$ cat src/rtl/mem_arbiter.sv
// Round-robin arbiter that shares one single-port memory between an instruction-fetch
// port (I, read-only) and a load/store port (D). One request is in flight at a time:
// IDLE grants, ISSUE drives the memory, WAIT covers extra read latency, RESP pulses back.
module mem_arbiter #(
  parameter int unsigned ADDR_WIDTH   = 32,
  parameter int unsigned DATA_WIDTH   = 32,
  parameter int unsigned READ_LATENCY = 1
) (
  input  logic                  clk,
  input  logic                  rst,
  input  logic                  i_req_valid,
  output logic                  i_req_ready,
  input  logic [ADDR_WIDTH-1:0] i_req_addr,
  output logic                  i_rsp_valid,
  output logic [DATA_WIDTH-1:0] i_rsp_rdata,
  input  logic                  d_req_valid,
  output logic                  d_req_ready,
  input  logic                  d_req_we,
  input  logic [ADDR_WIDTH-1:0] d_req_addr,
  input  logic [DATA_WIDTH-1:0] d_req_wdata,
  output logic                  d_rsp_valid,
  output logic [DATA_WIDTH-1:0] d_rsp_rdata,
  output logic                  mem_write_enable,
  output logic [ADDR_WIDTH-1:0] mem_address,
  output logic [DATA_WIDTH-1:0] mem_data_in,
  input  logic [DATA_WIDTH-1:0] mem_data_out
);

  typedef enum logic [1:0] {StIdle, StIssue, StWait, StResp} state_e;

  localparam logic OwnerI = 1'b0;
  localparam logic OwnerD = 1'b1;
  // WAIT runs READ_LATENCY-1 cycles: counts WaitInit down to zero inclusive.
  localparam logic [1:0] WaitInit = (READ_LATENCY >= 2) ? 2'(READ_LATENCY - 2) : 2'd0;

  state_e                state_q, state_d;
  logic                  last_grant_q, last_grant_d;
  logic [1:0]            wait_cnt_q, wait_cnt_d;
  logic                  owner_q, owner_d;
  logic                  we_q, we_d;
  logic [ADDR_WIDTH-1:0] addr_q, addr_d;
  logic [DATA_WIDTH-1:0] wdata_q, wdata_d;

  logic grant_valid;
  logic grant_owner;
  logic resp_active;

  // Grant offered only in IDLE (and never in a reset cycle); ties go to the port not served last
  always_comb begin
    grant_valid = 1'b0;
    grant_owner = OwnerI;
    if (state_q == StIdle && !rst) begin
      if (i_req_valid && d_req_valid) begin
        grant_valid = 1'b1;
        grant_owner = ~last_grant_q;
      end else if (i_req_valid) begin
        grant_valid = 1'b1;
        grant_owner = OwnerI;
      end else if (d_req_valid) begin
        grant_valid = 1'b1;
        grant_owner = OwnerD;
      end
    end
  end

  assign i_req_ready = grant_valid && (grant_owner == OwnerI);
  assign d_req_ready = grant_valid && (grant_owner == OwnerD);

  // Next-state logic and request latching
  always_comb begin
    state_d      = state_q;
    last_grant_d = last_grant_q;
    wait_cnt_d   = wait_cnt_q;
    owner_d      = owner_q;
    we_d         = we_q;
    addr_d       = addr_q;
    wdata_d      = wdata_q;
    unique case (state_q)
      StIdle: begin
        if (grant_valid) begin
          state_d      = StIssue;
          last_grant_d = grant_owner;
          owner_d      = grant_owner;
          // Fetch port has no write path
          we_d         = (grant_owner == OwnerD) && d_req_we;
          addr_d       = (grant_owner == OwnerD) ? d_req_addr : i_req_addr;
          wdata_d      = (grant_owner == OwnerD) ? d_req_wdata : '0;
        end
      end
      StIssue: begin
        if (we_q || READ_LATENCY == 1) begin
          state_d = StResp;
        end else begin
          wait_cnt_d = WaitInit;
          state_d    = StWait;
        end
      end
      StWait: begin
        if (wait_cnt_q == 2'd0) begin
          state_d = StResp;
        end else begin
          wait_cnt_d = wait_cnt_q - 2'd1;
        end
      end
      StResp: begin
        state_d = StIdle;
      end
      default: begin
        state_d = StIdle;
      end
    endcase
  end

  // State register with synchronous reset; an in-flight request is simply dropped
  always_ff @(posedge clk) begin
    if (rst) begin
      state_q      <= StIdle;
      last_grant_q <= OwnerD;
      wait_cnt_q   <= 2'd0;
      owner_q      <= OwnerI;
      we_q         <= 1'b0;
      addr_q       <= '0;
      wdata_q      <= '0;
    end else begin
      state_q      <= state_d;
      last_grant_q <= last_grant_d;
      wait_cnt_q   <= wait_cnt_d;
      owner_q      <= owner_d;
      we_q         <= we_d;
      addr_q       <= addr_d;
      wdata_q      <= wdata_d;
    end
  end

  // Memory drive and response outputs; address/data held from ISSUE through RESP
  always_comb begin
    resp_active      = (state_q == StResp) && !rst;
    i_rsp_valid      = resp_active && (owner_q == OwnerI);
    d_rsp_valid      = resp_active && (owner_q == OwnerD);
    i_rsp_rdata      = i_rsp_valid ? mem_data_out : '0;
    d_rsp_rdata      = (d_rsp_valid && !we_q) ? mem_data_out : '0;
    // Not gated by rst: a store caught by reset in ISSUE still lands in memory
    mem_write_enable = (state_q == StIssue) && we_q;
    mem_address      = (state_q != StIdle) ? addr_q : '0;
    mem_data_in      = (state_q != StIdle) ? wdata_q : '0;
  end

endmodule

$ cat config.mk
export PLATFORM = ihp-sg13g2
export DESIGN_NAME = mem_arbiter
export DESIGN_NICKNAME = d
export VERILOG_FILES = /design/src/rtl/mem_arbiter.sv
export SDC_FILE = /design/constraint.sdc
export NUM_CORES = 1
export LEC_CHECK = 0
export ABC_AREA = 1
export ABC_CLOCK_PERIOD_IN_PS = 1000
export BUFFER_PORTS_ARGS = -buffer_cell sg13g2_buf_2
export CAP_MARGIN = 10
export CORE_ASPECT_RATIO = 2
export CORE_UTILIZATION = 43
export CTS_CLUSTER_SIZE = 4
export DETAILED_ROUTE_END_ITERATION = 10
export GPL_ROUTABILITY_DRIVEN = 0
export PLACE_DENSITY = 0.79
export SYNTH_ARGS = -nofsm -noshare
export SYNTH_HDL_FRONTEND = slang
export SYNTH_SLANG_ARGS = --single-unit
$ cat constraint.sdc
create_clock -name clk -period 1 [get_ports clk]
set_input_delay 0.05 -clock clk [delete_from_list [all_inputs] [get_ports clk]]
set_output_delay 0.05 -clock clk [all_outputs]
set_load 0.005 [all_outputs]
---- Word level (Yosys, flattened, before mapping) ----
Index checks and enable logic that the tools add are counted.
operators by class
  muxes and demuxes ....................... 16
  $add $sub $neg .......................... 1
  eq/ne operators ......................... 5
  reductions and logical operators ........ 18
  bitwise logic cells ..................... 4
operators with widths
  operator             count
  $mux 32              6
  $logic_and 1x1->1    10
  $pmux 2 s4           1
  $mux 1               7
  $reduce_and 2->1     3
  $eq 2x2->1 const B   2
  $logic_not 2->1      2
  $mux 2               2
  $ne 2x2->1 const B   2
  $not 1->1            4
  $eq 2x1->1 const B   1
  $logic_not 1->1      2
  $reduce_bool 2->1    1
  $sub 2x1->2 const B  1
storage, ports and cells
  logic and storage cells ................. 51
  input port bits ......................... 133
  output and inout bits ................... 133
  register bits ........................... 71

---- Depth between registers and ports, before layout ----
Gate-level depths: netlist (run 1).
  word-level depth ........................ 6
  gate-level depth with buffers ........... 10
  mapped depth without buffers ............ 7

---- Worst setup path before layout (run 1) ----
No wires, ideal clock.
  kind .................................... register to register
  start point ............................. reg state_q[0]
  end point ............................... reg wdata_q[10]
  clock period less this slack ............ 953 ps
  path buffers ............................ 4
  arrival time ............................ 827 ps
  slack ................................... 47 ps
  library setup time ...................... 126 ps
  stages on the path, launching flop included .. 10
  data required time ...................... 874 ps
  path through ............................ dfrbpq_1 buf_8 nor3_2 buf_8 inv_2 nor2_1 buf_8 buf_8 nand2_1 a21oi_1
on the way
  cells in the longest elaborated chain, start to end .. 4
  elaborated cells on any way between the ends .. 6
  classes of those cells .................. mux: 3; reduce/logical: 3
ends and longest elaborated chain
  element                                      line    source
  start: declaration                           36      state_e state_q, state_d;
  start signal: assignment                     117     state_q <= StIdle;
  start signal: assignment                     125     state_q <= state_d;
  $logic_not 2->1 *                            52, 78
  $logic_and 1x1->1                            52      if (state_q == StIdle && !rst) begin
  $mux 1                                       52
  $mux 32 or $reduce_and 2->1 (tied branches)  n/a
  end signal: assignment                       131     wdata_q <= wdata_d;
  end: declaration                             42      logic [DATA_WIDTH-1:0] wdata_q, wdata_d;
Mark *: on every way between the ends. The rest lies on a longest branch, timed or not.
A chain may end at the register's enable or synchronous reset.

---- Worst setup path in the final report (run 1) ----
  start point ............................. reg state_q[1]
  end point ............................... reg last_grant_q
on the way
  cells in the longest elaborated chain, start to end .. 4
  elaborated cells on any way between the ends .. 5
  classes of those cells .................. mux: 2; reduce/logical: 3
ends and longest elaborated chain
  element                     line    source
  $logic_not 2->1 *           52, 78
  $logic_and 1x1->1           52
  $mux 1                      52
  $reduce_and 2->1 (no line)  n/a
  end signal: assignment      118     last_grant_q <= OwnerD;
  end signal: assignment      126     last_grant_q <= last_grant_d;
  end: declaration            37      logic last_grant_q, last_grant_d;
Marks and branches as above.

==> metrics, run 1 <==
CTS tree built; P_int 8.09 mW; reg-to-reg startpoint state_q[1]; critical path fanouts, max 8; DRT Pass-1 Iters 4; Num CTS Buffers 17; clock tree sinks 71; area of the core 18200 um^2; max-fanout violation count 1; Setup WS post-layout -0.202 ns; initial antenna violation count 0; NetSw 2.21 mW; sequential share of power 0.406; RR Endpoint last_grant_q; post-route ant nets 0; first-pass GRT wire length 42200 um; distinct cell type count after synthesis 22; CP endpoint last_grant_q; Slew HR 0.910; die span in y 229 um; Total Routed Length 31400 um; sw frac 0.214; R2R cell count 10; synthesis-to-layout area growth 87.9%; Initial Util 0.442; fin. max-slew vios 0; Worst EP required about 1.2 ns; Synth Instances 605; n_taps 0; Synthesis Warnings 1; worst vdd ir 7460 uV; final period utilization 1.20; r2r setup slk -0.20 ns; combinational share of power 0.256; Final HPWL DP about 20000 um; dpl cells ~970; Leakage between 300 and 400 nW; minimum clock period after layout 1.20 ns; I/O pin total ~270; setup TNS -30.78 ns; status finished, violations left; Hold Violations, Final 0; remaining routing DRC violations 0; clock share of power 0.338; number of global-route vias before repair 5371; H-tree depth 4; failing checks max-fanout violations, negative setup slack; crit path DAT 1.37 ns; Worst-path clk slew about 0.03 ns; pwr dens between 600 and 700 nW/um^2; Clock Skew 0.00626 ns; Seq cells post-synth 71; CTS Buffer Depth 2; Final setup violation count 200; GR Overflow Total 0; Synth top area share 0.431; measured slew at the worst slew-check pin 0.227 ns; Clock Latency Late Sink 0.29 ns; crit path from state_q[1]; GR Util All Layers 0.130; average size of a mapped cell around 13 um^2; Initial DRC Count 682; largest area contributor in the netlist dfrbpq_1; fmax 0.832 GHz; Die Wd 132 um; I/O Buffers 265; HP Class in -> reg; Root Driver buf_8; max-capacitance violation count 0; cell area after synthesis about 8100 um^2; Critical Path End Type flip-flop; NumNets Final 1207; top cells by area, synth dfrbpq_1, nand2_1, nor2b_1; Setup Crit Path Kind reg -> reg; vias per std cell 5.39; vias 5822; die area 30200 um^2; antenna cell count 0; Worst setup SP type flip-flop; Seq/Total Area, Yosys 0.431; Row Count 50; wire per inst 29.1 um; RSZ-0062 raised after global routing true; non-filler instance count after layout 1081; share of cells above drive strength 1 0.525; largest net degree at the start of global routing 17
critical path, stage by stage (launching register included):
cell and delay, ns:
dfrbpq_2 0.18, buf_1 0.07, nor3_2 0.11, buf_1 0.10, buf_2 0.08, nand2_2 0.10
buf_8 0.12, buf_16 0.08, buf_16 0.08, a21oi_2 0.07, nand2_2 0.07
power by group through the flow:
stage | combinational, mW | sequential [mW] | clock, mW
after floorplan | 0.834 | 4.17 | 0
after detailed placement | 1.41 | 4.20 | 0
after CTS | 2.02 | 4.17 | 3.47
after global routing | 2.79 | 4.19 | 3.62
after global placement | 1.39 | 4.19 | 0
final | 2.64 | 4.18 | 3.48
cell families (layout without fill, tap and decap cells):
| kind of cell | after synthesis | count (layout) | synth area share |
|---|---|---|---|
| AND/OR/NAND/NOR | 407 | 407 | 0.419 |
| flip-flops | 71 | 71 | 0.431 |
| other | 1 | 71 | 0.000900 |
| buffers and inverters | 85 | 491 | 0.101 |
| AO/OA/AOI/OAI | 41 | 41 | 0.0472 |
worst min-delay path by stage:
stage	startpoint	end	slack, ns	depth (start not counted)
2_1_floorplan	d_req_wdata[16]	wdata_q[16]	0.16	2
3_3_place_gp	d_req_wdata[7]	wdata_q[7]	0.22	3
3_5_place_dp	d_req_wdata[14]	wdata_q[14]	0.23	3
4_1_cts	i_req_addr[25]	addr_q[25]	0.0001	4
5_1_grt	i_req_addr[15]	addr_q[15]	0.004	4
6_report	i_req_addr[3]	addr_q[3]	0.01	4
flip-flops by register name, summed over array words and instances (netlist names):
signal and count:
wait_cnt_q 2, wdata_q 32, addr_q 32, state_q 2
owner_q 1, last_grant_q 1, we_q 1
timing repair:
action | 4_1_cts | 5_1_grt
endpoints found under the hold margin | 47 | 1
pin swaps | 48 | 23
setup buffers | 34 | 11
gates resized for setup | 172 | 134
setup endpoints to repair | 199 | 200
hold buffers | 47 | 1
cells in the final DEF, fill, tap and decap left out, types with 3 or more instances in the layout:
cell type	Yosys	routed
buf_2	8	270
nor2_1	103	28
nand2_2	2	59
dlygate4sd3_1	0	48
tiehi	1	71
nand2_1	136	79
nand3_1	34	34
buf_1	15	34
dfrbpq_1	71	69
nor2b_1	99	84
nor2b_2	30	45
buf_4	10	4
inv_4	1	3
a21oi_1	37	15
a21oi_2	1	23
nor2_2	0	75
inv_1	38	46
buf_8	11	43
buf_16	0	42
synthesized netlist by cell type:
master / instances
a21o_1: 1
inv_1: 38
tiehi: 1
a21oi_1: 37
nor3_2: 1
nand2b_1: 1
nor2_1: 103
dfrbpq_1: 71
nor2b_2: 30
buf_4: 10
nand3_1: 34
nand2_2: 2
nor2b_1: 99
buf_1: 15
and3_1: 1
a21oi_2: 1
buf_8: 11
nand2_1: 136
o21ai_1: 2
inv_2: 2
inv_4: 1
buf_2: 8
metrics by stage:
stage	utilization	power, mW	setup slack, ns	instance area (um^2)	hold WS, ns
after floorplan	-	5.00	0.0467	8570	0.155
after global placement	0.617	5.59	-0.0184	11200	0.225
after detailed placement	0.617	5.61	-0.0912	11200	0.229
after CTS	0.782	9.66	-0.189	14300	0.000116
after global routing	0.831	10.6	-0.262	15200	0.00389
final	0.831	10.3	-0.202	15200	0.0142
routing by layer:
layer,wire length (um),global-route usage
Metal3,11800,0.165
Metal5,62,0
Metal2,17400,0.370
Metal4,2220,0.0129
layout make-up:
cell class,instances,area (um^2)
clock buffers,17,749
multi-input cells,448,4420
fillers,577,3070
repair buffers,424,5710
inverters,41,241
tie cells,71,515
flip-flops and latches,71,3480
clock inverters,9,49.0
(Power assumes the default switching activity.)
==> inputs of run 2 (changes only) <==
Settings changed: CORE_UTILIZATION 43 to 44, CTS_BUF_LIST from default to sg13g2_buf_8, PLACE_DENSITY 0.79 to 0.8.
==> metrics, run 2 (synthesis gave the netlist of run 1 again) <==
CTS Buffer Depth 2; Critical Path End Type output port; final period utilization 1.19; Worst setup SP type flip-flop; crit path cell chain nand3_1 -> buf_2 -> nor2b_2 -> nand2_2 -> buf_8 -> buf_8 -> nor2_2 -> buf_2; die span in y about 230 um; measured slew at the worst slew-check pin 0.279 ns; wire per inst 29.0 um; RR Endpoint addr_q[19]; commonest non-fill, non-tap cell in the layout buf_2; Hold Startpoint i_req_addr[4]; WHS Endpoint addr_q[4]; Total Routed Length between 30000 and 40000 um; vias 5705; number of global-route vias before repair 5403; r2r setup slk -0.17 ns; overall power 9.15 mW; GR Overflow Total 0; Slew HR 0.889; critical path fanouts, max 8; wire length on Metal2 17100 um; Clock Latency Late Sink approximately 0.23 ns; Largest regs addr_q (32), wdata_q (32); Initial Util 0.449; Die Wd 131 um; most frequent cells in the layout buf_2, nand2_2, nor2_2, nor2b_1, tiehi; Initial DRC Count roughly 570; Worst EP required 0.95 ns; Metal3 WL post-DR 11200 um; reg-to-reg startpoint state_q[1]; max-capacitance violation count 0; share of cells above drive strength 1 0.584; antenna cell count 0; Root Driver buf_8; Worst-path clk slew 0.03 ns; clock tree sinks 71; failing checks max-fanout violations, negative setup slack; vias per std cell 5.35; Row Count 50; die area 29600 um^2; R2R cell count 9; pwr dens just over 600 nW/um^2; RSZ-0062 raised after global routing true; CTS tree built; Layout Utilization 0.838; n_taps 0; Clock Skew 0.00308 ns; area of the core 18000 um^2; Setup WS post-layout -0.187 ns; initial antenna violation count 0; post-route ant nets 0; H-tree depth 4; worst vdd ir about 12000 uV; minimum clock period after layout 1.19 ns; max-fanout violation count 1; status finished, violations left; Final HPWL DP approximately 20000 um; Setup Crit Path Kind reg -> out; slowest stage delay, CP 0.20 ns; fmax 0.843 GHz; Hold Violations, Final 0; DRT Pass-1 Iters 5; Final setup violation count 200; Leakage roughly 370 nW; NumNets Final 1193; hold path depth 4; fin. max-slew vios 0; routed wl Metal4 approximately 2500 um; CP max-delay cell dfrbpq_2; synthesis-to-layout area growth 86.7%; GR Util All Layers 0.131; first-pass GRT wire length 42100 um; I/O pin total between 200 and 300; HP Class in -> reg; remaining routing DRC violations 0; I/O Buffers 265; largest net degree at the start of global routing 17; Num CTS Buffers 17; crit path DAT between 1 and 1.5 ns
run 2: cell count changes in the layout (fill, tap and decap cells not counted), moves of 3 or more:
cell and delta:
nand2_2 +35, buf_16 -7, a21oi_1 -8, nor2_2 +7, nand2_1 -35, a21oi_2 +8, buf_4 -3, buf_8 +13
dlygate4sd3_1 -15, nor2_1 -7
run 2: worst max-delay path, delay by kind of cell (launching register included):
kind                   cells  cell delay (ns)
flip-flops                 1             0.20
AND/OR/NAND/NOR            4             0.32
buffers and inverters      4             0.39
run 2: layout make-up:
cell class,count,area [um^2]
sequential,71,3480
fill,572,2900
multi-input combinational,448,4620
clock buffer,17,401
timing repair buffer,410,5740
inverter,41,249
tie,71,515
clock inverter,9,49.0
run 2: how the worst max path moves through the flow:
stage | cells past startpoint | endpoint | startpoint
6_report | 8 | d_rsp_rdata[7] | state_q[0]
2_1_floorplan | 9 | wdata_q[10] | state_q[0]
3_3_place_gp | 7 | addr_q[28] | state_q[1]
4_1_cts | 8 | d_rsp_rdata[11] | state_q[1]
5_1_grt | 8 | d_rsp_rdata[22] | state_q[0]
3_5_place_dp | 7 | addr_q[30] | state_q[1]
run 2: metal layers:
layer	GRT usage	up-vias	part of all wire
Metal5	0	-	0.0021
Metal4	0.00811	5	0.081
Metal3	0.165	330	0.36
Metal2	0.380	2625	0.55
Metal1	-	2745	-
run 2: power by group:
part	internal, mW	total [mW]	switching (mW)
sequential	4.09	4.18	0.0870
clock	1.26	2.13	0.864
combinational	1.74	2.84	1.10
run 2: repair_timing:
| action | 4_1_cts | 5_1_grt |
|---|---|---|
| hold buffers | 32 | 1 |
| setup buffers | 40 | 11 |
| endpoints found under the setup margin | 182 | 200 |
| endpoints found under the hold margin | 32 | 1 |
| gates resized for setup | 288 | 93 |
| pin swaps | 52 | 40 |
run 2: metrics by stage:
step	area (um^2)	worst slack, ns	hold WS, ns	instances	setup TNS, ns
3_3_place_gp	11200	-0.0350	0.225	972	-0.447
2_1_floorplan	8570	0.0467	0.155	675	0
4_1_cts	14400	-0.128	0.00127	1063	-14.47
6_report	15100	-0.187	0.0585	1067	-24.07
3_5_place_dp	11200	-0.0875	0.228	972	-1.68
5_1_grt	15100	-0.262	0.0458	1067	-37.63
==> inputs of run 3 (changes only) <==
Settings changed: CELL_PAD_IN_SITES_DETAIL_PLACEMENT from default to 1, CELL_PAD_IN_SITES_GLOBAL_PLACEMENT from default to 1, CORE_UTILIZATION 44 to 31, PLACE_DENSITY 0.8 to default, PLACE_DENSITY_LB_ADDON from default to 0.1.
==> metrics, run 3 (synthesis gave the netlist of run 1 again) <==
first-pass GRT wire length between 40000 and 50000 um; RR Endpoint wdata_q[16]; Clock Skew a little over 0.009 ns; GR Overflow Total 0; design area 14600 um^2; Worst-path clk slew roughly 0.03 ns; minimum clock period after layout 1.21 ns; Worst EP required 0.95 ns; remaining routing DRC violations 0; Num CTS Buffers 17; RSZ-0062 raised after global routing true; Leakage 695 nW; hold path depth 3; number of global-route vias before repair 5607; R2R cell count 9; die span in y about 260 um; Largest regs addr_q (32), wdata_q (32); fin. max-slew vios 0; status finished, violations left; pwr dens 597 nW/um^2; share of cells above drive strength 1 0.528; combinational share of power 0.281; Worst setup SP type flip-flop; dpl cell area 11500 um^2; most frequent cells in the layout buf_2, nor2b_1, nand2_1, nor2_2, tiehi; sw frac 0.216; crit path DAT between 1 and 1.5 ns; NumNets Final 1196; Hold Startpoint d_req_wdata[0]; Final setup violation count 196; I/O pin total 266; clock tree sinks 71; Root Driver buf_8; NetSw roughly 1.9 mW; clock share of power 0.243; Critical Path End Type output port; Initial Util 0.318; Final HPWL DP 22200 um; max-capacitance violation count 0; initial antenna violation count 0; antenna cell count 0; n_taps 0; WHS Endpoint wdata_q[0]; die area between 30000 and 40000 um^2; non-filler instance count after layout 1070; H-tree depth 4; crit path cell chain buf_2 -> nand3_1 -> buf_4 -> nor2b_2 -> nand2_2 -> buf_8 -> buf_8 -> nor2_2 -> buf_2; vias 5062; post-route ant nets 0; Hold Violations, Final 0; Die Wd 149 um; I/O Buffers 265; sequential share of power 0.476; max-fanout violation count 1; dpl cells about 1000; slowest stage delay, CP 0.18 ns; Setup Crit Path Kind reg -> out; Clock Latency Late Sink roughly 0.23 ns; CP max-delay cell dfrbpq_1; vias per std cell 4.73; CTS tree built; synthesis-to-layout area growth 81.5%; DRT Pass-1 Iters 4; r2r setup slk -0.13 ns; largest net degree at the start of global routing 17; P_int approximately 6.9 mW; Layout Utilization 0.577; failing checks max-fanout violations, negative setup slack; worst vdd ir 8860 uV; Slew HR 0.917; Setup WS post-layout -0.212 ns; commonest non-fill, non-tap cell in the layout buf_2; fmax 0.825 GHz; HP Class in -> reg; overall power 8.75 mW; critical path fanouts, max 7; GR Util All Layers 0.0957; measured slew at the worst slew-check pin 0.208 ns; Row Count 59; reg-to-reg startpoint state_q[1]; area of the core 25400 um^2; wire per inst approximately 27 um; CTS Buffer Depth 2; Initial DRC Count 206; Total Routed Length roughly 29000 um; final period utilization 1.21
==> run 3: changes by cell type in the layout (fill, tap and decap cells not counted), moves of 7 or more <==
cell     previous run  this run
nor2b_2            47        34
a21oi_2            31        15
nor2b_1            82        95
buf_16             35        28
buf_2             270       280
nand2_1            44        87
a21oi_1             7        23
nand2_2            94        51
==> run 3: critical path: cells and delay by family, from the launching register on <==
kind | cells | cell delay (ns)
buffers and inverters | 5 | 0.45
and+or+nand+nor | 4 | 0.31
DFF | 1 | 0.18
==> run 3: cell type report <==
class	count	area, um^2
inverters	41	245
clock inverters	9	49.0
fillers	1783	10700
tie cells	71	515
multi-input cells	448	4350
flip-flops and latches	71	3480
repair buffers	413	5600
clock buffers	17	401
==> run 3: worst max-delay path by stage <==
stage / from / to / depth (start not counted)
after detailed placement: state_q[1] / wdata_q[9] / 7
final: state_q[0] / d_rsp_rdata[18] / 9
after global placement: state_q[0] / mem_data_in[1] / 7
after CTS: state_q[0] / d_rsp_rdata[9] / 9
after floorplan: state_q[0] / wdata_q[10] / 9
after global routing: state_q[1] / d_rsp_rdata[18] / 9
==> run 3: stage by stage <==
stage	hold WS, ns	TNS (ns)	worst slack [ns]
final	0.0140	-21.03	-0.212
after global routing	0.0122	-35.92	-0.294
after CTS	0.00437	-21.85	-0.191
after detailed placement	0.232	-2.04	-0.0764
after global placement	0.227	-1.13	-0.0604
after floorplan	0.155	0	0.0467
==> run 3: power by group through the flow <==
stage | Sequential [mW] | Combinational, mW | Clock (mW)
floorplan | 4.17 | 0.834 | 0
global placement | 4.19 | 1.43 | 0
detailed placement | 4.19 | 1.47 | 0
CTS | 4.16 | 2.33 | 2.18
global route | 4.17 | 2.64 | 2.28
finish | 4.16 | 2.46 | 2.13
==> run 3: routing by layer <==
layer | vias up | GRT usage | wire, um | share of wire
Metal1 | 2747 | - | - | -
Metal2 | 2262 | 0.252 | 16100 | 0.56
Metal5 | - | 0 | 0 | 0
Metal3 | 53 | 0.141 | 12100 | 0.42
Metal4 | 0 | 0 | 370 | 0.013
==> run 3: timing repair <==
action                                  in CTS  in global routing
resized for setup                          210                 75
hold buffers                                31                  1
endpoints found under the hold margin       31                  1
setup buffers                               26                  5
endpoints found under the setup margin     166                200
pin swaps                                   31                  8
